**src/rtl/dct16_out_reorder.sv**
```systemverilog
// Natural-order reorder buffer behind dct16_core: ping-pong store of two 16-sample frames.
// Optional sticky frame-drop flag: define DCT16_REORDER_OVF_EN.
module dct16_out_reorder #(
  parameter int DATA_WIDTH = 12,
  parameter bit IN_BITREV  = 1'b1
) (
  input  logic                  clk,
  input  logic                  rst,
  input  logic [DATA_WIDTH-1:0] in_sample,
  input  logic                  in_valid,
  output logic [DATA_WIDTH-1:0] out_sample,
  output logic                  out_valid,
  input  logic                  out_ready,
  output logic [3:0]            out_index,
  output logic                  out_last
`ifdef DCT16_REORDER_OVF_EN
  ,
  output logic                  ovf_flag,
  input  logic                  ovf_clr
`endif
);

  logic [DATA_WIDTH-1:0] mem [2][16];
  logic [1:0] full;
  logic [1:0] full_nxt;
  logic       wbank;
  logic       rbank;
  logic       disc;
  logic [3:0] wcnt;
  logic [3:0] rcnt;
  logic [3:0] waddr;
  logic       frame_start;
  logic       disc_start;
  logic       wr_en;
  logic       wr_done;
  logic       rd_fire;
  logic       rd_done;

  // Write/read control decode from registered state.
  always_comb begin
    frame_start = (wcnt == 4'd0);
    disc_start  = in_valid & frame_start & full[wbank];
    wr_en       = in_valid & (frame_start ? ~full[wbank] : ~disc);
    wr_done     = in_valid & (wcnt == 4'd15) & ~disc;
    rd_fire     = full[rbank] & out_ready;
    rd_done     = rd_fire & (rcnt == 4'd15);
    if (IN_BITREV)
      waddr = {wcnt[0], wcnt[1], wcnt[2], wcnt[3]};
    else
      waddr = wcnt;
  end

  // Bank occupancy: writer and reader touch different bits when both complete.
  always_comb begin
    full_nxt = full;
    if (rd_done)
      full_nxt[rbank] = 1'b0;
    if (wr_done)
      full_nxt[wbank] = 1'b1;
  end

  // Write side: position counter, discard decision, bank toggle.
  always_ff @(posedge clk or posedge rst) begin
    if (rst) begin
      wcnt  <= 4'd0;
      disc  <= 1'b0;
      wbank <= 1'b0;
    end else if (in_valid) begin
      wcnt <= wcnt + 4'd1;
      if (frame_start)
        disc <= full[wbank];
      else if (wcnt == 4'd15)
        disc <= 1'b0;
      if (wr_done)
        wbank <= ~wbank;
    end
  end

  // Read side: drain pointer and bank toggle; occupancy register.
  always_ff @(posedge clk or posedge rst) begin
    if (rst) begin
      rcnt  <= 4'd0;
      rbank <= 1'b0;
      full  <= 2'b00;
    end else begin
      full <= full_nxt;
      if (rd_fire)
        rcnt <= rcnt + 4'd1;
      if (rd_done)
        rbank <= ~rbank;
    end
  end

  // Sample store, not reset.
  always_ff @(posedge clk) begin
    if (wr_en)
      mem[wbank][waddr] <= in_sample;
  end

`ifdef DCT16_REORDER_OVF_EN
  // Sticky drop flag; a new drop wins over a clear.
  always_ff @(posedge clk or posedge rst) begin
    if (rst)
      ovf_flag <= 1'b0;
    else if (disc_start)
      ovf_flag <= 1'b1;
    else if (ovf_clr)
      ovf_flag <= 1'b0;
  end
`endif

  assign out_valid  = full[rbank];
  assign out_sample = mem[rbank][rcnt];
  assign out_index  = rcnt;
  assign out_last   = full[rbank] & (rcnt == 4'd15);

endmodule
```
**config.mk**
```make
export PLATFORM = ihp-sg13g2
export DESIGN_NAME = dct16_out_reorder
export DESIGN_NICKNAME = d
export VERILOG_FILES = /design/src/rtl/dct16_out_reorder.sv
export SDC_FILE = /design/constraint.sdc
export NUM_CORES = 1
export LEC_CHECK = 0
export ABC_AREA = 1
export BUFFER_PORTS_ARGS = -buffer_cell sg13g2_buf_2
export CAP_MARGIN = 20
export CORE_AREA = 24 24 441 444
export CTS_CLUSTER_SIZE = 7
export DETAILED_ROUTE_END_ITERATION = 8
export DIE_AREA = 0 0 465 468
export SLEW_MARGIN = 20
export SYNTH_ARGS = -nofsm -noshare
export SYNTH_HDL_FRONTEND = slang
export SYNTH_SLANG_ARGS = --single-unit
```
**constraint.sdc**
```tcl
create_clock -name clk -period 1.3 [get_ports clk]
set_clock_uncertainty 0.05 [all_clocks]
set_input_delay 0.13 -clock clk [delete_from_list [all_inputs] [get_ports clk]]
set_output_delay 0.13 -clock clk [all_outputs]
set_load 0.02 [all_outputs]
```
**ihp-sg13g2_excerpts/config.mk**
```make
# From ihp-sg13g2/config.mk (excerpt)
# A value set with ?= is a default, which the design's own settings replace.
export DONT_USE_CELLS += \
sg13g2_lgcp_1 \
sg13g2_sighold \
sg13g2_slgcp_1 \
sg13g2_dfrbp_2
export IO_PLACER_V ?= Metal2
export IO_PLACER_H ?= Metal3
export CORE_MARGIN ?= 17.5
export PLACE_DENSITY ?= 0.65
export MIN_ROUTING_LAYER    ?= Metal2
export MAX_ROUTING_LAYER    ?= Metal5
```
**ihp-sg13g2_excerpts/tech.lef**
```lef
# From ihp-sg13g2/lef/sg13g2_tech.lef (excerpt)
LAYER Metal2
  TYPE ROUTING ;
  DIRECTION VERTICAL ;
  PITCH 0.48 ;
  WIDTH 0.20 ;
END Metal2
LAYER Metal3
  TYPE ROUTING ;
  DIRECTION HORIZONTAL ;
  PITCH 0.42 ;
  WIDTH 0.20 ;
END Metal3
LAYER Metal4
  TYPE ROUTING ;
  DIRECTION VERTICAL ;
  PITCH 0.48 ;
  WIDTH 0.20 ;
END Metal4
LAYER Metal5
  TYPE ROUTING ;
  DIRECTION HORIZONTAL ;
  PITCH 0.42 ;
  WIDTH 0.20 ;
END Metal5
# From ihp-sg13g2/lef/sg13g2_stdcell.lef (excerpt)
SITE CoreSite
  CLASS CORE ;
  SIZE 0.48 BY 3.78 ;
END CoreSite
```
**ihp-sg13g2_excerpts/setRC.tcl**
```tcl
# From ihp-sg13g2/setRC.tcl (excerpt)
# kohm/um and pF/um, for estimates until the routed wires are extracted.
set_layer_rc -layer Metal2 -resistance 2.53519E-03 -capacitance 1.69121E-04
set_layer_rc -layer Metal3 -resistance 1.54329E-03 -capacitance 1.82832E-04
set_layer_rc -layer Metal4 -resistance 6.31424E-04 -capacitance 1.66454E-04
set_layer_rc -layer Metal5 -resistance 6.84051E-04 -capacitance 8.57431E-05
set_wire_rc -signal -resistance 2.07259E-03 -capacitance 1.73072E-04
set_wire_rc -clock -resistance 2.48603E-03 -capacitance 1.44812E-04
```
**ihp-sg13g2_excerpts/cells.lib**
```liberty
/* An excerpt, not the whole library; the values are those that the flow read. It holds, for a
   selection of cell families, the type with the most total area after synthesis of run 1. Some
   cells of the worst setup path after layout of run 1 are included. Some of that path's arcs have
   their delay table, with only the index points near the path's slews and loads. Where several
   tables fit an arc's edges, the slowest sets its delay; tables that set no delay on this path are
   left out. Everything else is left out. */
/* ihp-sg13g2/lib/sg13g2_stdcell_typ_1p20V_25C.lib */
library (sg13g2_stdcell_typ_1p20V_25C) {
  delay_model : table_lookup;
  capacitive_load_unit (1,pf);
  leakage_power_unit : "1pW";
  time_unit : "1ns";
  voltage_unit : "1V";
  nom_temperature : 25;
  nom_voltage : 1.2;
  operating_conditions (sg13g2_stdcell_typ_1p20V_25C) {
    process : 1;
    temperature : 25;
    voltage : 1.2;
  }
  lu_table_template (TIMING_DELAY_7x7ds1) {
    variable_1 : input_net_transition;
    variable_2 : total_output_net_capacitance;
  }
  cell (sg13g2_buf_1) {
    area : 7.2576;
    cell_leakage_power : 110.317;
    pin (X) {
      direction : "output";
      function : "A";
      max_capacitance : 0.3;
    }
    pin (A) {
      direction : "input";
      capacitance : 0.00226339;
    }
  }
  cell (sg13g2_buf_16) {
    area : 45.36;
    pin (X) {
      direction : "output";
      function : "A";
      max_capacitance : 4.8;
      timing () {
        related_pin : "A";
        timing_sense : positive_unate;
        timing_type : combinational;
        cell_rise (TIMING_DELAY_7x7ds1) {
          index_1 ("0.0186, 0.0966");
          index_2 ("0.001, 0.3744, 0.624");
          values ( \
            "0.0559696, 0.129942, 0.174003", \
            "0.09361, 0.168776, 0.212744" \
          );
        }
      }
    }
    pin (A) {
      direction : "input";
      capacitance : 0.0170499;
    }
  }
  cell (sg13g2_dfrbpq_1) {
    area : 48.9888;
    cell_leakage_power : 510.516;
    pin (Q) {
      direction : "output";
      function : "IQ";
      max_capacitance : 0.3;
    }
    pin (CLK) {
      direction : "input";
      capacitance : 0.00276968;
    }
    pin (D) {
      direction : "input";
      capacitance : 0.00141962;
    }
    pin (RESET_B) {
      direction : "input";
      capacitance : 0.00508666;
    }
    ff (IQ,IQN) {
      clear : "RESET_B'";
      clocked_on : "CLK";
      next_state : "D";
    }
  }
  cell (sg13g2_dfrbpq_2) {
    area : 50.8032;
    pin (Q) {
      direction : "output";
      function : "IQ";
      max_capacitance : 0.6;
      timing () {
        related_pin : "CLK";
        timing_sense : non_unate;
        timing_type : rising_edge;
        cell_rise (TIMING_DELAY_7x7ds1) {
          index_1 ("0.0186, 0.0966");
          index_2 ("0.001, 0.0468, 0.078");
          values ( \
            "0.167479, 0.239245, 0.282804", \
            "0.205028, 0.276785, 0.320311" \
          );
        }
      }
    }
    pin (CLK) {
      direction : "input";
      capacitance : 0.00277906;
    }
    pin (D) {
      direction : "input";
      capacitance : 0.00142328;
    }
    pin (RESET_B) {
      direction : "input";
      capacitance : 0.00513072;
    }
    ff (IQ,IQN) {
      clear : "RESET_B'";
      clocked_on : "CLK";
      next_state : "D";
    }
  }
  cell (sg13g2_nand2_1) {
    area : 7.2576;
    cell_leakage_power : 81.2456;
    pin (Y) {
      direction : "output";
      function : "!(A*B)";
      max_capacitance : 0.3;
    }
    pin (A) {
      direction : "input";
      capacitance : 0.00288593;
    }
    pin (B) {
      direction : "input";
      capacitance : 0.00297812;
    }
  }
  cell (sg13g2_nand2_2) {
    area : 10.8864;
    pin (Y) {
      direction : "output";
      function : "!(A*B)";
      max_capacitance : 0.6;
      timing () {
        related_pin : "B";
        timing_sense : negative_unate;
        timing_type : combinational;
        cell_rise (TIMING_DELAY_7x7ds1) {
          index_1 ("0.0186, 0.0966");
          index_2 ("0.001, 0.0468");
          values ( \
            "0.0246127, 0.0903247", \
            "0.0487727, 0.133504" \
          );
        }
      }
    }
    pin (A) {
      direction : "input";
      capacitance : 0.00559162;
    }
    pin (B) {
      direction : "input";
      capacitance : 0.00571313;
    }
  }
  cell (sg13g2_o21ai_1) {
    area : 9.072;
    cell_leakage_power : 126.64;
    pin (Y) {
      direction : "output";
      function : "!((A1+A2)*B1)";
      max_capacitance : 0.3;
      timing () {
        related_pin : "B1";
        timing_sense : negative_unate;
        timing_type : combinational;
        when : "(!A1 * A2)";
        cell_fall (TIMING_DELAY_7x7ds1) {
          index_1 ("0.0186, 0.0966, 0.174");
          index_2 ("0.001, 0.0234");
          values ( \
            "0.0305325, 0.125421", \
            "0.0513187, 0.164905", \
            "0.0623565, 0.198658" \
          );
        }
      }
    }
    pin (A1) {
      direction : "input";
      capacitance : 0.00337155;
    }
    pin (A2) {
      direction : "input";
      capacitance : 0.0033406;
    }
    pin (B1) {
      direction : "input";
      capacitance : 0.00320963;
    }
  }
}
```
After elaboration in Yosys (flattened, before gate mapping)
Memory sizes are Yosys's and may differ from the RTL's.
Cells that the tools add are included.
{ "op_classes": {"n_addsub": 2, "order_cmp": 7, "n_eq_ne": 2, "muxes": 20, "n_bitwise": 15, "reduce_logical": 7} }
{ "op_table": {"columns": ["operator", "n"], "rows": [
  ["two-way mux 192 bit", 1],
  ["binary-select mux 12 bit (select 4 bit)", 1],
  ["demux 12 bit (select 4 bit)", 1],
  ["two-way mux 12 bit", 3],
  ["greater-or-equal comparator 5 bit (second input constant)", 2],
  ["two-way mux 1 bit", 10],
  ["NOT 4 -> 5 bit", 2],
  ["adder 4 x 1 -> 4 bit (second input constant)", 2],
  ["== test 4 bit (second input constant)", 2],
  ["bitwise AND 1 bit", 6],
  ["< comparator 5 x 1 -> 1 bit (second input constant)", 1],
  ["zero test 4 bit", 1],
  ["< comparator 1 x 2 -> 1 bit (second input constant)", 2],
  ["two-way mux 2 bit", 2],
  ["NOT 1 bit", 4],
  ["AND reduction 2 bit", 2],
  ["logical AND 1 bit", 3],
  ["bitwise AND 2 bit", 1],
  ["demux 1 bit (select 1 bit)", 2],
  ["greater-or-equal comparator 1 bit (second input constant)", 2],
  ["NOT 2 bit", 1],
  ["bitwise OR 2 bit", 1],
  ["nonzero test 2 bit", 1]
]} }
{ "word_totals": {"register_bits": 13, "mem_bits_rw": 384, "input_bits": 16, "out_inout_bits": 18, "mem_count": 1} }
{ "memory_table": {"columns": ["memory", "words", "word_bits", "rd", "rd_ports_with_merged_regs", "wr", "line_no", "text"], "rows": [
  ["mem", 2, 192, 1, 0, 1, "23", "logic [DATA_WIDTH-1:0] mem [2][16];"]
]} }

Depth between registers and ports, before layout
Gate-level depths: netlist of run 1.
{ "depth": {"word_depth": 9, "mapped_depth": 14, "depth_no_buf": 8} }

Least setup slack after synthesis of run 1
OpenSTA, ideal clock, no wires.
{ "synth_timing": {"path_kind": "register to register", "from": "register wcnt[3]", "to": "memory mem[0][102] (netlist name)", "setup_ps": 118, "t_arrival_ps": 1160, "required_ps": 1132, "path_slack_ps": -28, "path_stages_with_launch": 15, "synth_period_minus_slack_ps": 1328, "cell_sequence": "dfrbpq_1 buf_8 nor2_2 buf_8 nand2_2 nand2_2 nand2_2 nor3_2 buf_8 buf_16 nand3_1 buf_4 buf_16 nand2_2 nand2_2"} }
{ "synth_via": {"elab_chain_cells": 6, "word_cells_on_any_way": 11, "classes_between": "order compare: 2; mux: 5; bitwise: 2; reduce/logical: 2"} }
{ "synth_lines": {"columns": ["element", "line_no", "text"], "rows": [
  ["start, declared", "29", "logic [3:0] wcnt;"],
  ["start signal, assigned", "69", "wcnt <= wcnt + 4'd1;"],
  ["NOT 4 -> 5 bit (implied by the code)", "97", "mem[wbank][waddr] <= in_sample;"],
  ["greater-or-equal comparator 5 bit (implied by the code) / < comparator 5 x 1 -> 1 bit (equally long branches)", "97", null],
  ["logical AND 1 bit (implied by the code)", "97", null],
  ["two-way mux 12 bit (implied by the code)", "97", null],
  ["demux 12 bit (select 4 bit)", "97", null],
  ["two-way mux 192 bit (implied by the code) *", "97", null],
  ["end, declared", "23", null]
]} }
Mark *: on every way between the ends. The rest lies on a longest branch, timed or not.

Final worst setup path of run 1
{ "layout_timing": {"from": "register rcnt[0], in the netlist out_index[0]", "to": "output port out_sample[6]"} }
{ "layout_via": {"elab_chain_cells": 4} }
{ "layout_lines": {"columns": ["element", "line_no", "text"], "rows": [
  ["start, declared", "30", "logic [3:0] rcnt;"],
  ["start signal, assigned", "88", "rcnt <= rcnt + 4'd1;"],
  ["NOT 4 -> 5 bit (implied by the code)", "113", "assign out_sample = mem[rbank][rcnt];"],
  ["binary-select mux 12 bit (select 4 bit)", "113", null],
  ["two-way mux 12 bit (implied by the code) (2 in a row)", "113", null],
  ["end, declared", "11", "output logic [DATA_WIDTH-1:0] out_sample,"]
]} }
Every way passes these cells. The select of a mux whose other input is x is not followed.

Cells and area after synthesis of run 1, for the excerpt's cell types
{ "synth_cell_usage": {"columns": ["cell", "n", "total_area_um2"], "rows": [
  ["dfrbpq_1", 397, 19448.6],
  ["nand2_1", 816, 5922.2],
  ["nand2_2", 203, 2209.9],
  ["o21ai_1", 133, 1206.6],
  ["buf_1", 152, 1103.2],
  ["buf_16", 24, 1088.6],
  ["other types (19)", 1044, 10476.3],
  ["all cells", 2769, 41455.4]
]} }

Cell delays on the worst setup path of the routed design of run 1
With extracted wires. A load is pins plus wire; the timer also models wire resistance, so a delay can differ from the table's value at that load.
{ "layout_path_start": {"path_kind": "register to output", "launch_clk_at_ns": 0.3363} }
{ "layout_arcs": {"columns": ["cell", "arc", "edge_in_out", "wire_delay_in_ns", "in_slew_ns", "load_pF", "cell_delay_ns", "out_arrival_ns"], "rows": [
  ["dfrbpq_2", "CLK -> Q", "rise -> rise", 0.0000, 0.0236, 0.0352, 0.2232, 0.5595],
  ["buf_8", "A -> X", "rise -> rise", 0.0007, 0.0820, 0.0860, 0.1166, 0.6767],
  ["buf_16", "A -> X", "rise -> rise", 0.0076, 0.0585, 0.0328, 0.0816, 0.7659],
  ["buf_8", "A -> X", "rise -> rise", 0.0002, 0.0237, 0.0122, 0.0627, 0.8288],
  ["o21ai_1", "B1 -> Y", "rise -> fall", 0.0001, 0.0198, 0.0124, 0.0794, 0.9082],
  ["o21ai_1", "A1 -> Y", "fall -> rise", 0.0003, 0.0884, 0.0182, 0.2155, 1.1240],
  ["nand2_1", "A -> Y", "rise -> fall", 0.0005, 0.2087, 0.0064, 0.1042, 1.2286],
  ["nand2_2", "A -> Y", "fall -> rise", 0.0001, 0.0770, 0.0122, 0.0548, 1.2835],
  ["nand3_1", "A -> Y", "rise -> fall", 0.0002, 0.0438, 0.0094, 0.1045, 1.3883],
  ["buf_4", "A -> X", "fall -> fall", 0.0002, 0.1002, 0.0220, 0.1156, 1.5041],
  ["nand2_2", "B -> Y", "fall -> rise", 0.0007, 0.0331, 0.0223, 0.0608, 1.5656],
  ["buf_8", "A -> X", "rise -> rise", 0.0011, 0.0657, 0.0245, 0.0879, 1.6545]
]} }
{ "layout_path_end": {"t_arrival_ns": 1.6550, "required_ns": 1.1200, "path_slack_ns": -0.5350} }

==> impl_summary.txt, run 1 <==
----------------------------------------------------
[GRT]
  Total routing usage reported by global routing ... under 10%
  Total congestion overflow ... 0
  Number of antenna violations at the first check in global routing ... 0
  Vias in the first global route ... between 20000 and 25000
  Maximum number of pins on one net before global-route repair ... 17
  First-pass GRT wire length ... roughly 150 mm

[Critical path]
  Cell repeated most along the worst path ... sg13g2_buf_8
  Data arrival, critical path ... approximately 1700 ps
  Critical Path Source ... out_index[0]
  Data required time at the worst endpoint ... 1120 ps
  Largest stage delay, worst path ... 220 ps
  Critical Path Slowest Stage Cell ... sg13g2_dfrbpq_2
  Reg-to-reg critical path startpoint ... wcnt[0]
  Kind of end point of the critical path ... output pin
  Sequence of cells on the critical path ... buf_8 -> buf_16 -> buf_8 -> o21ai_1 -> o21ai_1 -> nand2_1 -> nand2_2 -> nand3_1 -> buf_4 -> nand2_2 -> buf_8
  Number of buffer and inverter instances along the worst setup path ... 5
  Critical path's top delay family ... buffers and inverters
  Crit path kind ... flip-flop to output pin
  Startpoint class of the critical path ... flip-flop
  Crit-path max FO ... 5

[Drt]
  Drt first pass iters ... 5
  Count of unresolved DRC violations after routing ... 0
  Routed length per placed instance ... between 20 and 30 um
  Post-route antenna net violation count ... 0
  Total number of vias ... 20800
  Initial drt markers ... 1101
  Average vias per placed instance ... roughly 5.7
  Post-detailed-routing wire length ... just over 100 mm

[Floorplanning]
  Count of boundary I/O pins ... 34
  Die width ... 465 um
  Core Area ... 0.173 mm2
  Vertical extent of the die ... 468 um
  DIE AREA ... 0.218 mm2
  Tapcell count ... 0
  Number of rows created at floorplan ... 110
  Starting density of the core ... a little under a quarter

[Timing]
  Min Clock Period, post-route ... approximately 1800 ps
  Worst slew margin relative to its limit ... around nine tenths
  Maximum clock frequency ... 545 MHz
  Pin slew with the least headroom to its limit ... 264 ps
  Setup violators final ... ~350
  Post-Route Setup TNS ... -33530 ps
  Number of max-fanout violations in the final report ... 1
  Post-Route Hold Slack ... between 80 and 90 ps
  Worst setup margin ... -535 ps
  Hold violation total from the final report ... 0
  Final number of max-transition violations ... 0
  Final period utilization ... 141%
  Setup repair after global routing missed its margin ... yes

[CTS]
  Clock Tree Root ... sg13g2_buf_16
  Reg clk slew, reported paths ... about 20 ps
  TritonCTS clock tree ... built
  Largest buffer count on any clock path ... 3
  Maximum level of the CTS H-tree ... 4
  Worst skew pair latency ... 340 ps
  TritonCTS buffer count ... 74
  Clock sink count ... 397

[Pwr]
  Highest ir drop seen on vdd ... ~0.046 V
  Leakage dissipation ... 7810 nW
  Total power draw ... 0.0628 W
  Ratio of total power to cell area ... about 1200 mW/mm2

[Yosys]
  Count of mapped cells out of synthesis ... 2769
  Register area share after synthesis ... between 40% and 50%
  Netlist area before placement ... 0.0415 mm2
  Total number of yosys warnings ... 1
  Number of unique standard cell types used by synthesis ... 25
  Post-synthesis register bit count ... 397
  Post-Syn Area per Cell ... 15.0 um2

[Hold path]
  Worst Hold Class ... input port to flip-flop
  Worst Min Path Start ... in_sample[2]

[Final layout]
  Area added between synthesis and finish ... 30.9%
  Nets ... around 3600
  Layout cell share with drive strength beyond 1 ... 26.8%
  Layout Cells excl Fill ... 3632
  Most common cell after layout, fill and taps aside ... sg13g2_nand2_1
  Most frequent cells in the layout ... sg13g2_nand2_1 (560), sg13g2_nand2_2 (459), sg13g2_dfrbpq_1 (392)
  Post-layout utilization of the core ... 31.3%
  Number of diodes ... 0
  Count of filler cells inserted in the layout ... 11400

[Run]
  Number of max-cap violations ... 0

[Status]
  Outcome ... finished with violations
  Violated checks ... max-fanout violations, negative setup slack

[Placement]
  Port Buffer Count ... 33
  Placed Instances ... 3465
  Weighted congestion reported at the end of routability-driven placement ... ~0.48
  Post-detail-place hpwl ... 76.5 mm

----------------------------------------------------
[sequential cells by signal (all words and copies together), names as in the netlist]
signal     flops
mem          384
rbank          1
wcnt           4
out_index      4
disc           1
wbank          1
full           2
[layer usage]
| metal | vias up | wire [um] | track usage [%] |
|---|---|---|---|
| Metal3 | 527 | 46000 | 9.98 |
| Metal5 | - | 4 | 0 |
| Metal1 | 10800 | - | - |
| Metal2 | 9457 | 51600 | 14.0 |
| Metal4 | 2 | 3720 | 0.185 |
[layout make-up]
class	instances	area [um2]	area share [%]
flip-flops and latches	397	19500	35.9
multi-input cells	1966	18400	33.9
repair buffers	717	9430	17.4
clock buffers	81	3670	6.77
tie cells	384	2790	5.14
inverters	86	484	0.893
clock inverters	1	7.26	0.0134
[cells by family (layout without fill, tap and decap cells)]
family | after synthesis | in the layout | share of synthesized area [%]
AND/OR/NAND/NOR | 1722 | 1722 | 36.4
buffers and inverters | 405 | 885 | 11.2
flip-flops | 397 | 397 | 46.9
AO/OA/AOI/OAI | 236 | 236 | 5.16
XOR/XNOR | 6 | 6 | 0.210
multiplexers | 2 | 2 | 0.0875
other | 1 | 384 | 0.0175
[power by group]
part	internal, W	switching [W]
registers	0.0232	0.00195
clock network	0.00904	0.00422
logic	0.0113	0.0131
[synth_stat cells (all sizes together)]
| cell type | instances | area share [%] |
|---|---|---|
| nand2 | 1019 | 20 |
| dfrbpq | 397 | 47 |
| nand4 | 336 | 8.8 |
| buf | 319 | 10 |
| o21ai | 133 | 2.9 |
| nand2b | 113 | 2.5 |
| nor2 | 105 | 1.9 |
| a21oi | 103 | 2.3 |
| inv | 86 | 1.1 |
| nand3 | 71 | 1.6 |
| nor3 | 40 | 0.95 |
| nand3b | 31 | 0.95 |
| nor2b | 7 | 0.15 |
| xnor2 | 5 | 0.18 |
| mux2 | 2 | 0.088 |
| tiehi | 1 | 0.018 |
| xor2 | 1 | 0.035 |
[worst paths after layout]
path                            cells past startpoint       endpoint  slack, ps
worst max-delay path                               11  out_sample[6]       -530
worst min-delay path                                4    mem[1][122]         80
worst max register to register                     13    mem[0][101]       -140
worst min register to register                      2     mem[1][34]        230
max in group asynchronous                           3          rbank        860
min in group asynchronous                           2   out_index[1]        140
[tightest hold or removal path: stages]
cell            delay, ps
sg13g2_buf_2           90
sg13g2_buf_16         100
sg13g2_nand4_1         50
sg13g2_nand2_1         50
[through the flow]
step	setup slack, ps	instance area, um2
floorplan	-28.5	44200
global placement	-509	47300
detailed placement	-523	47300
CTS	-629	53400
global route	-730	54200
finish	-535	54200
[timing repair]
item                                    in CTS  in global routing
endpoints found under the setup margin     304                401
pin swaps                                   49                 47
resized for setup                          361                 82
hold endpoints to repair                    15                  7
hold buffers                                 7                  2
setup buffers                               42                 37
Power figures use the tool's default switching activity.
==> inputs of run 2 (changes only) <==
Settings changed: BUFFER_PORTS_ARGS -buffer_cell sg13g2_buf_2 to default, DONT_BUFFER_PORTS from default to 1.
==> run 2 against run 1 <==
Effect of this change: the flow still finishes with violations (max-fanout violations, negative setup slack); routed wire length increased by 7.5%; critical path depth increased by 2; non-clock buffer count decreased by 42; first-iteration DRC count increased by 25%; largest power group is now combinational logic.
==> impl_summary.txt, run 2 (synthesis results as in run 1) <==
----------------------------------------------------
[Status]
  Outcome ... finished with violations
  Violated checks ... max-fanout violations, negative setup slack

[Timing]
  Pin slew with the least headroom to its limit ... 450 ps (+186 ps)
  Setup violators final ... 357 (+1.1%)
  Setup repair after global routing missed its margin ... yes
  Final period utilization ... 142% (+0.48 points)
  Post-Route Hold Slack ... 205 ps (+125 ps)
  Maximum clock frequency ... 543 MHz (-0.34%)
  Min Clock Period, post-route ... 1840 ps (+6.25 ps)
  Final number of max-transition violations ... 0 (unchanged)
  Worst slew margin relative to its limit ... 82.0% (-7.4 points)
  Hold violation total from the final report ... 0 (unchanged)
  Worst setup margin ... -541 ps (-6.25 ps)
  Number of max-fanout violations in the final report ... 1 (unchanged)

[Placement]
  DP Worst Slack ... -736 ps (-213 ps)
  Post-detail-place hpwl ... 71.3 mm (-6.8%)
  Port Buffer Count ... 0 (-100%)
  Placed Instances ... 3384 (-2.3%)
  Weighted congestion reported at the end of routability-driven placement ... 0.482 (+0.61%)
  Cell Area, Placed ... 0.0463 mm2 (-2.1%)

[Final layout]
  Most flops, register ... mem
  Nets ... 3600 (-1.2%)
  Area added between synthesis and finish ... 32.7%
  Most frequent cells in the layout ... sg13g2_nand2_2 (615), sg13g2_nand2_1 (404), sg13g2_dfrbpq_1 (390)
  Count of filler cells inserted in the layout ... 11200 (-1.4%)
  Layout cell share with drive strength beyond 1 ... 31.7% (+4.8 points)
  Layout Cells excl Fill ... 3600 (-0.88%)
  Final Instance Area ... 0.0550 mm2 (+1.4%)
  Max FFs per register ... 384 (unchanged)
  Most common cell after layout, fill and taps aside ... sg13g2_nand2_2

[Hold path]
  Worst Hold Class ... input port to flip-flop
  Worst Min Path Start ... in_valid
  Cell count of the worst hold path ... 7 (+3)
  Hold EP ... mem[1][161]

[Critical path]
  Data arrival, critical path ... 1660 ps (about the same)
  Minimum setup slack among reg-to-reg paths ... -250 ps (-110 ps)
  Register-to-Register Path Depth ... 13 (unchanged)
  Reg-to-reg critical path startpoint ... wcnt[1]
  Crit-path max FO ... 8 (+3)
  Kind of end point of the critical path ... output pin
  Critical R2R Capture ... mem[1][18]
  Data required time at the worst endpoint ... 1120 ps (about the same)
  Crit path kind ... flip-flop to output pin
  Startpoint class of the critical path ... flip-flop

[GRT]
  Number of antenna violations at the first check in global routing ... 5 (+5)
  Vias in the first global route ... 20600 (-2.5%)
  Maximum number of pins on one net before global-route repair ... 30 (+13)
  Total congestion overflow ... 0 (unchanged)
  First-pass GRT wire length ... 151 mm (-0.73%)
  Total routing usage reported by global routing ... 5.95% (-0.011 points)

[Floorplanning]
  Number of rows created at floorplan ... 110 (unchanged)
  Die width ... 465 um (unchanged)
  Tapcell count ... 0 (unchanged)
  Vertical extent of the die ... 468 um (unchanged)
  Starting density of the core ... 23.9% (unchanged)
  DIE AREA ... 0.218 mm2 (unchanged)
  Core Area ... 0.173 mm2 (unchanged)
  Count of boundary I/O pins ... 34 (unchanged)

[Drt]
  Initial drt markers ... 1377 (+25%)
  Drt first pass iters ... 5 (unchanged)
  Post-route antenna net violation count ... 0 (unchanged)
  Routed length per placed instance ... 30.3 um (+8.5%)
  Total number of vias ... 21200 (+2.2%)
  Count of unresolved DRC violations after routing ... 0 (unchanged)
  Average vias per placed instance ... 5.90 (+3.1%)
  Post-detailed-routing wire length ... 109 mm (+7.5%)

[CTS]
  TritonCTS clock tree ... built
  Worst skew pair latency ... 340 ps (about the same)
  Reg clk slew, reported paths ... 20 ps (about the same)
  Clock Tree Root ... sg13g2_buf_16
  Maximum level of the CTS H-tree ... 4 (unchanged)
  Clock sink count ... 397 (unchanged)
  Largest buffer count on any clock path ... 3 (unchanged)
  TritonCTS buffer count ... 74 (unchanged)

[Run]
  Number of max-cap violations ... 0 (unchanged)

[Pwr]
  Net load switching power ... 0.0199 W (+3.1%)
  Ratio of total power to cell area ... 1160 mW/mm2 (+0.41%)
  Int Pwr ... 0.0440 W (+1.2%)
  Leakage dissipation ... 7810 nW (about the same)
  Relative contribution of sequential cells to total power ... 39.5% (-0.5 points)
  Combinational share of power ... 39.7% (+0.8 points)
  Clk network pwr share ... 20.7% (-0.4 points)
  Highest ir drop seen on vdd ... 0.0467 V (+1.4%)
  Total power draw ... 0.0640 W (+1.8%)
  Sw frac ... 31.1% (+0.38 points)

----------------------------------------------------
run 2: cell count changes in the layout (fill, tap and decap cells not counted), moves of 12 or more:
cell / before / now
sg13g2_buf_1: 318 / 287
sg13g2_nand2_2: 459 / 615
sg13g2_dlygate4sd3_1: 9 / 21
sg13g2_buf_2: 141 / 129
sg13g2_nor3_2: 8 / 22
sg13g2_buf_4: 84 / 69
sg13g2_nand2_1: 560 / 404
sg13g2_nor3_1: 32 / 18
run 2: what timing repair did:
action	in CTS	in global routing
endpoints found under the setup margin	316	404
pin swaps	59	73
setup buffers	54	42
gates resized for setup	386	350
hold buffers	21	1
hold endpoints to repair	364	4
run 2: critical path: stages, from the launching register on:
cell and delay, ps:
sg13g2_dfrbpq_2 220, sg13g2_buf_8 110, sg13g2_buf_16 80, sg13g2_buf_16 80, sg13g2_buf_16 80, sg13g2_buf_16 70
sg13g2_nand2b_1 40, sg13g2_nand3_1 100, sg13g2_o21ai_1 60, sg13g2_nand2_1 60, sg13g2_nand2_1 40, sg13g2_nand3_1 180
sg13g2_nand2_2 110, sg13g2_buf_8 90
run 2: stage by stage:
step | TNS, ps | util, %
floorplan | -2740 | -
detailed placement | -23780 | 26.7
finish | -56720 | 31.7
global route | -96450 | 31.7
CTS | -37320 | 30.4
global placement | -10440 | 26.7
run 2: cell type report:
type                            instances  area (um2)  area share, %
Sequential cell                       397       19500           35.4
Inverter                               86         494          0.897
Timing Repair Buffer                  675        9380           17.1
Multi-Input combinational cell       1966       19100           34.8
Clock buffer                           81        3670           6.68
Antenna cell                           10        54.4         0.0990
Clock inverter                          1        7.26         0.0132
Tie cell                              384        2790           5.07
run 2: routing by layer:
metal / wire length, um / global-route usage, % / up-vias
Metal4: 5460 / 0.104 / 21
Metal5: 223 / 0.0109 / -
Metal3: 48800 / 9.80 / 676
Metal2: 54500 / 14.3 / 9789
Metal1: - / - / 10800
run 2: power by group through the flow:
stage | clock (W) | combinational, W | sequential (W)
final | 0.0133 | 0.0254 | 0.0253
after global routing | 0.0138 | 0.0274 | 0.0256
after CTS | 0.0133 | 0.0235 | 0.0251
after detailed placement | 0 | 0.0208 | 0.0251
after global placement | 0 | 0.0206 | 0.0250
after floorplan | 0 | 0.0123 | 0.0244
run 2: worst max-delay path by stage:
stage                             from             end  slack [ps]  depth (start not counted)
final                            rbank  out_sample[10]        -540                         13
after global routing      out_index[0]   out_sample[2]        -730                         11
after CTS                        rbank   out_sample[2]        -620                          9
after detailed placement         rbank   out_sample[2]        -740                         13
after global placement           rbank   out_sample[2]        -500                         12
after floorplan                wcnt[3]     mem[0][102]         -30                         14
==> inputs of run 3 (changes only) <==
Settings changed: MAX_ROUTING_LAYER from default to Metal4, SKIP_LAST_GASP from default to 1.
==> run 3 against run 2 <==
Effect of this change: largest cell class unchanged; clock-buffer cell count did not move; critical path depth rose by 1; non-clock buffer count rose by 2; critical endpoint is now out_sample[1]; cell area barely moved; total power fell by 0.18%; final cell count barely moved; the run still ends with max-fanout violations, negative setup slack unresolved.
==> impl_summary.txt, run 3 (synthesis results as in run 1) <==
----------------------------------------------------
[Status]
  Outcome ... finished with violations
  Violated checks ... max-fanout violations, negative setup slack

[GRT]
  Maximum number of pins on one net before global-route repair ... 30 (unchanged)
  First-pass GRT wire length ... 151 mm (about the same)
  Total congestion overflow ... 0 (unchanged)
  Total routing usage reported by global routing ... 8.17% (+2.2 points)
  Number of antenna violations at the first check in global routing ... 5 (unchanged)
  Vias in the first global route ... 20700 (+0.58%)

[Placement]
  Post-detail-place hpwl ... 71.3 mm (unchanged)
  DP Worst Slack ... -736 ps (unchanged)
  Weighted congestion reported at the end of routability-driven placement ... 0.591 (+23%)
  Port Buffer Count ... 0 (unchanged)
  Cell Area, Placed ... 0.0463 mm2 (unchanged)

[Critical path]
  Crit-path max FO ... 8 (unchanged)
  Critical Path Source ... rbank
  Startpoint class of the critical path ... flip-flop
  Sequence of cells on the critical path ... inv_4 -> buf_16 -> buf_1 -> buf_4 -> buf_8 -> buf_1 -> nand2b_1 -> nand3_1 -> nand2_1 -> nor2_1 -> nand2_1 -> nand3_1 -> nand2_2 -> buf_8
  Critical Path Slowest Stage Cell ... sg13g2_dfrbpq_2
  Largest stage delay, worst path ... 230 ps (about the same)
  Kind of end point of the critical path ... output pin
  Number of buffer and inverter instances along the worst setup path ... 7 (+1)
  Crit path kind ... flip-flop to output pin
  Reg-to-reg critical path startpoint ... wcnt[1]
  Critical path's top delay family ... buffers and inverters
  Data arrival, critical path ... 1690 ps (+30 ps)
  Data required time at the worst endpoint ... 1120 ps (about the same)

[CTS]
  Maximum level of the CTS H-tree ... 4 (unchanged)
  Largest buffer count on any clock path ... 3 (unchanged)
  TritonCTS buffer count ... 74 (unchanged)
  Worst skew pair latency ... 340 ps (about the same)
  TritonCTS clock tree ... built
  Clock Tree Root ... sg13g2_buf_16
  Reg clk slew, reported paths ... 20 ps (about the same)
  Clock sink count ... 397 (unchanged)

[Timing]
  Maximum clock frequency ... 535 MHz (-1.6%)
  Hold violation total from the final report ... 0 (unchanged)
  Min Clock Period, post-route ... 1870 ps (+29.4 ps)
  Pin slew with the least headroom to its limit ... 444 ps (-6.01 ps)
  Setup repair after global routing missed its margin ... yes
  Number of max-fanout violations in the final report ... 1 (unchanged)
  Final number of max-transition violations ... 0 (unchanged)
  Worst slew margin relative to its limit ... 82.3% (+0.24 points)
  Setup violators final ... 357 (unchanged)
  Post-Route Setup TNS ... -57940 ps (-1220 ps)
  Final period utilization ... 144% (+2.3 points)
  Worst setup margin ... -571 ps (-29.4 ps)

[Final layout]
  Most common cell after layout, fill and taps aside ... sg13g2_nand2_2
  Final Instance Area ... 0.0550 mm2 (about the same)
  Most flops, register ... mem
  Max FFs per register ... 384 (unchanged)
  Nets ... 3602 (+0.056%)
  Layout cell share with drive strength beyond 1 ... 32.0% (+0.29 points)
  Most frequent cells in the layout ... sg13g2_nand2_2 (618), sg13g2_nand2_1 (401), sg13g2_dfrbpq_1 (390)
  Area added between synthesis and finish ... 32.6% (about the same)
  Count of filler cells inserted in the layout ... 11200 (+0.089%)

[Floorplanning]
  Starting density of the core ... 23.9% (unchanged)
  Die width ... 465 um (unchanged)
  Count of boundary I/O pins ... 34 (unchanged)
  DIE AREA ... 0.218 mm2 (unchanged)
  Tapcell count ... 0 (unchanged)
  Core Area ... 0.173 mm2 (unchanged)
  Vertical extent of the die ... 468 um (unchanged)
  Number of rows created at floorplan ... 110 (unchanged)

[Pwr]
  Net load switching power ... 0.0199 W (about the same)
  Int Pwr ... 0.0439 W (-0.22%)
  Leakage dissipation ... 7810 nW (about the same)
  Combinational share of power ... 39.7% (about the same)
  Relative contribution of sequential cells to total power ... 39.6% (about the same)
  Highest ir drop seen on vdd ... 0.0467 V (about the same)
  Clk network pwr share ... 20.7% (about the same)
  Sw frac ... 31.2% (+0.032 points)
  Ratio of total power to cell area ... 1160 mW/mm2 (-0.13%)

[Drt]
  Average vias per placed instance ... 5.91 (about the same)
  Post-detailed-routing wire length ... 109 mm (-0.11%)
  Initial drt markers ... 1442 (+4.7%)
  Total number of vias ... 21300 (+0.15%)
  Count of unresolved DRC violations after routing ... 0 (unchanged)
  Drt first pass iters ... 5 (unchanged)
  Post-route antenna net violation count ... 0 (unchanged)
  Routed length per placed instance ... 30.2 um (-0.19%)

[Hold path]
  Worst Min Path Start ... in_valid
  Worst Hold Class ... input port to flip-flop

[Run]
  Number of max-cap violations ... 0 (unchanged)

----------------------------------------------------
## run 3: changes by cell type in the layout (fill, tap and decap cells not counted), sizes merged
cell and delta:
antennanp +1, buf +2
## run 3: per-layer routing
metal / vias up / global-route usage, % / routed length, um
Metal1: 10800 / - / -
Metal2: 9815 / 14.2 / 53800
Metal3: 694 / 9.79 / 49000
Metal4: 0 / 0.151 / 6120
Metal5: - / - / 0
## run 3: through the flow
stage               util [%]  hold WS, ps  total power, W  instances
finish                  31.7          186          0.0638       3603
global placement        26.7          167          0.0456       3381
detailed placement      26.7          171          0.0459       3384
CTS                     30.3         37.5          0.0617       3514
global route            31.7         93.7          0.0667       3598
floorplan                  -          213          0.0368       3152
## run 3: worst min-delay path: stages
cell and delay (ps):
sg13g2_nand2_2 40, sg13g2_buf_8 80, sg13g2_buf_8 60, sg13g2_nor3_2 50, sg13g2_buf_8 90, sg13g2_nand4_1 50
sg13g2_nand2_2 50
## run 3: worst paths after layout
kind	to	slack [ps]	cells past startpoint
max in group asynchronous	rbank	480	3
min	mem[1][18]	190	7
min reg2reg	mem[0][87]	230	2
max reg2reg	mem[1][18]	-250	13
min in group asynchronous	out_index[0]	470	2
max	out_sample[1]	-570	14
## run 3: timing repair
action / in CTS / in global routing
hold buffers: 21 / 1
resized for setup: 372 / 370
endpoints found under the setup margin: 316 / 404
setup buffers: 54 / 43
pin swaps: 53 / 82
hold endpoints to repair: 364 / 4
## run 3: power groups by stage
stage	Sequential (W)	Clock (W)	Combinational, W
5_1_grt	0.0256	0.0138	0.0273
2_1_floorplan	0.0244	0	0.0123
3_3_place_gp	0.0250	0	0.0206
6_report	0.0253	0.0132	0.0253
3_5_place_dp	0.0251	0	0.0208
4_1_cts	0.0251	0.0133	0.0233
## run 3: area by class of cell
type,instances,area [um2],area share [%]
antenna,11,59.9,0.109
clock buffer,81,3670,6.68
clock inverter,1,7.26,0.0132
inverter,86,494,0.898
multi-input combinational,1966,19200,34.9
sequential,397,19500,35.4
tie,384,2790,5.07
timing repair buffer,677,9300,16.9
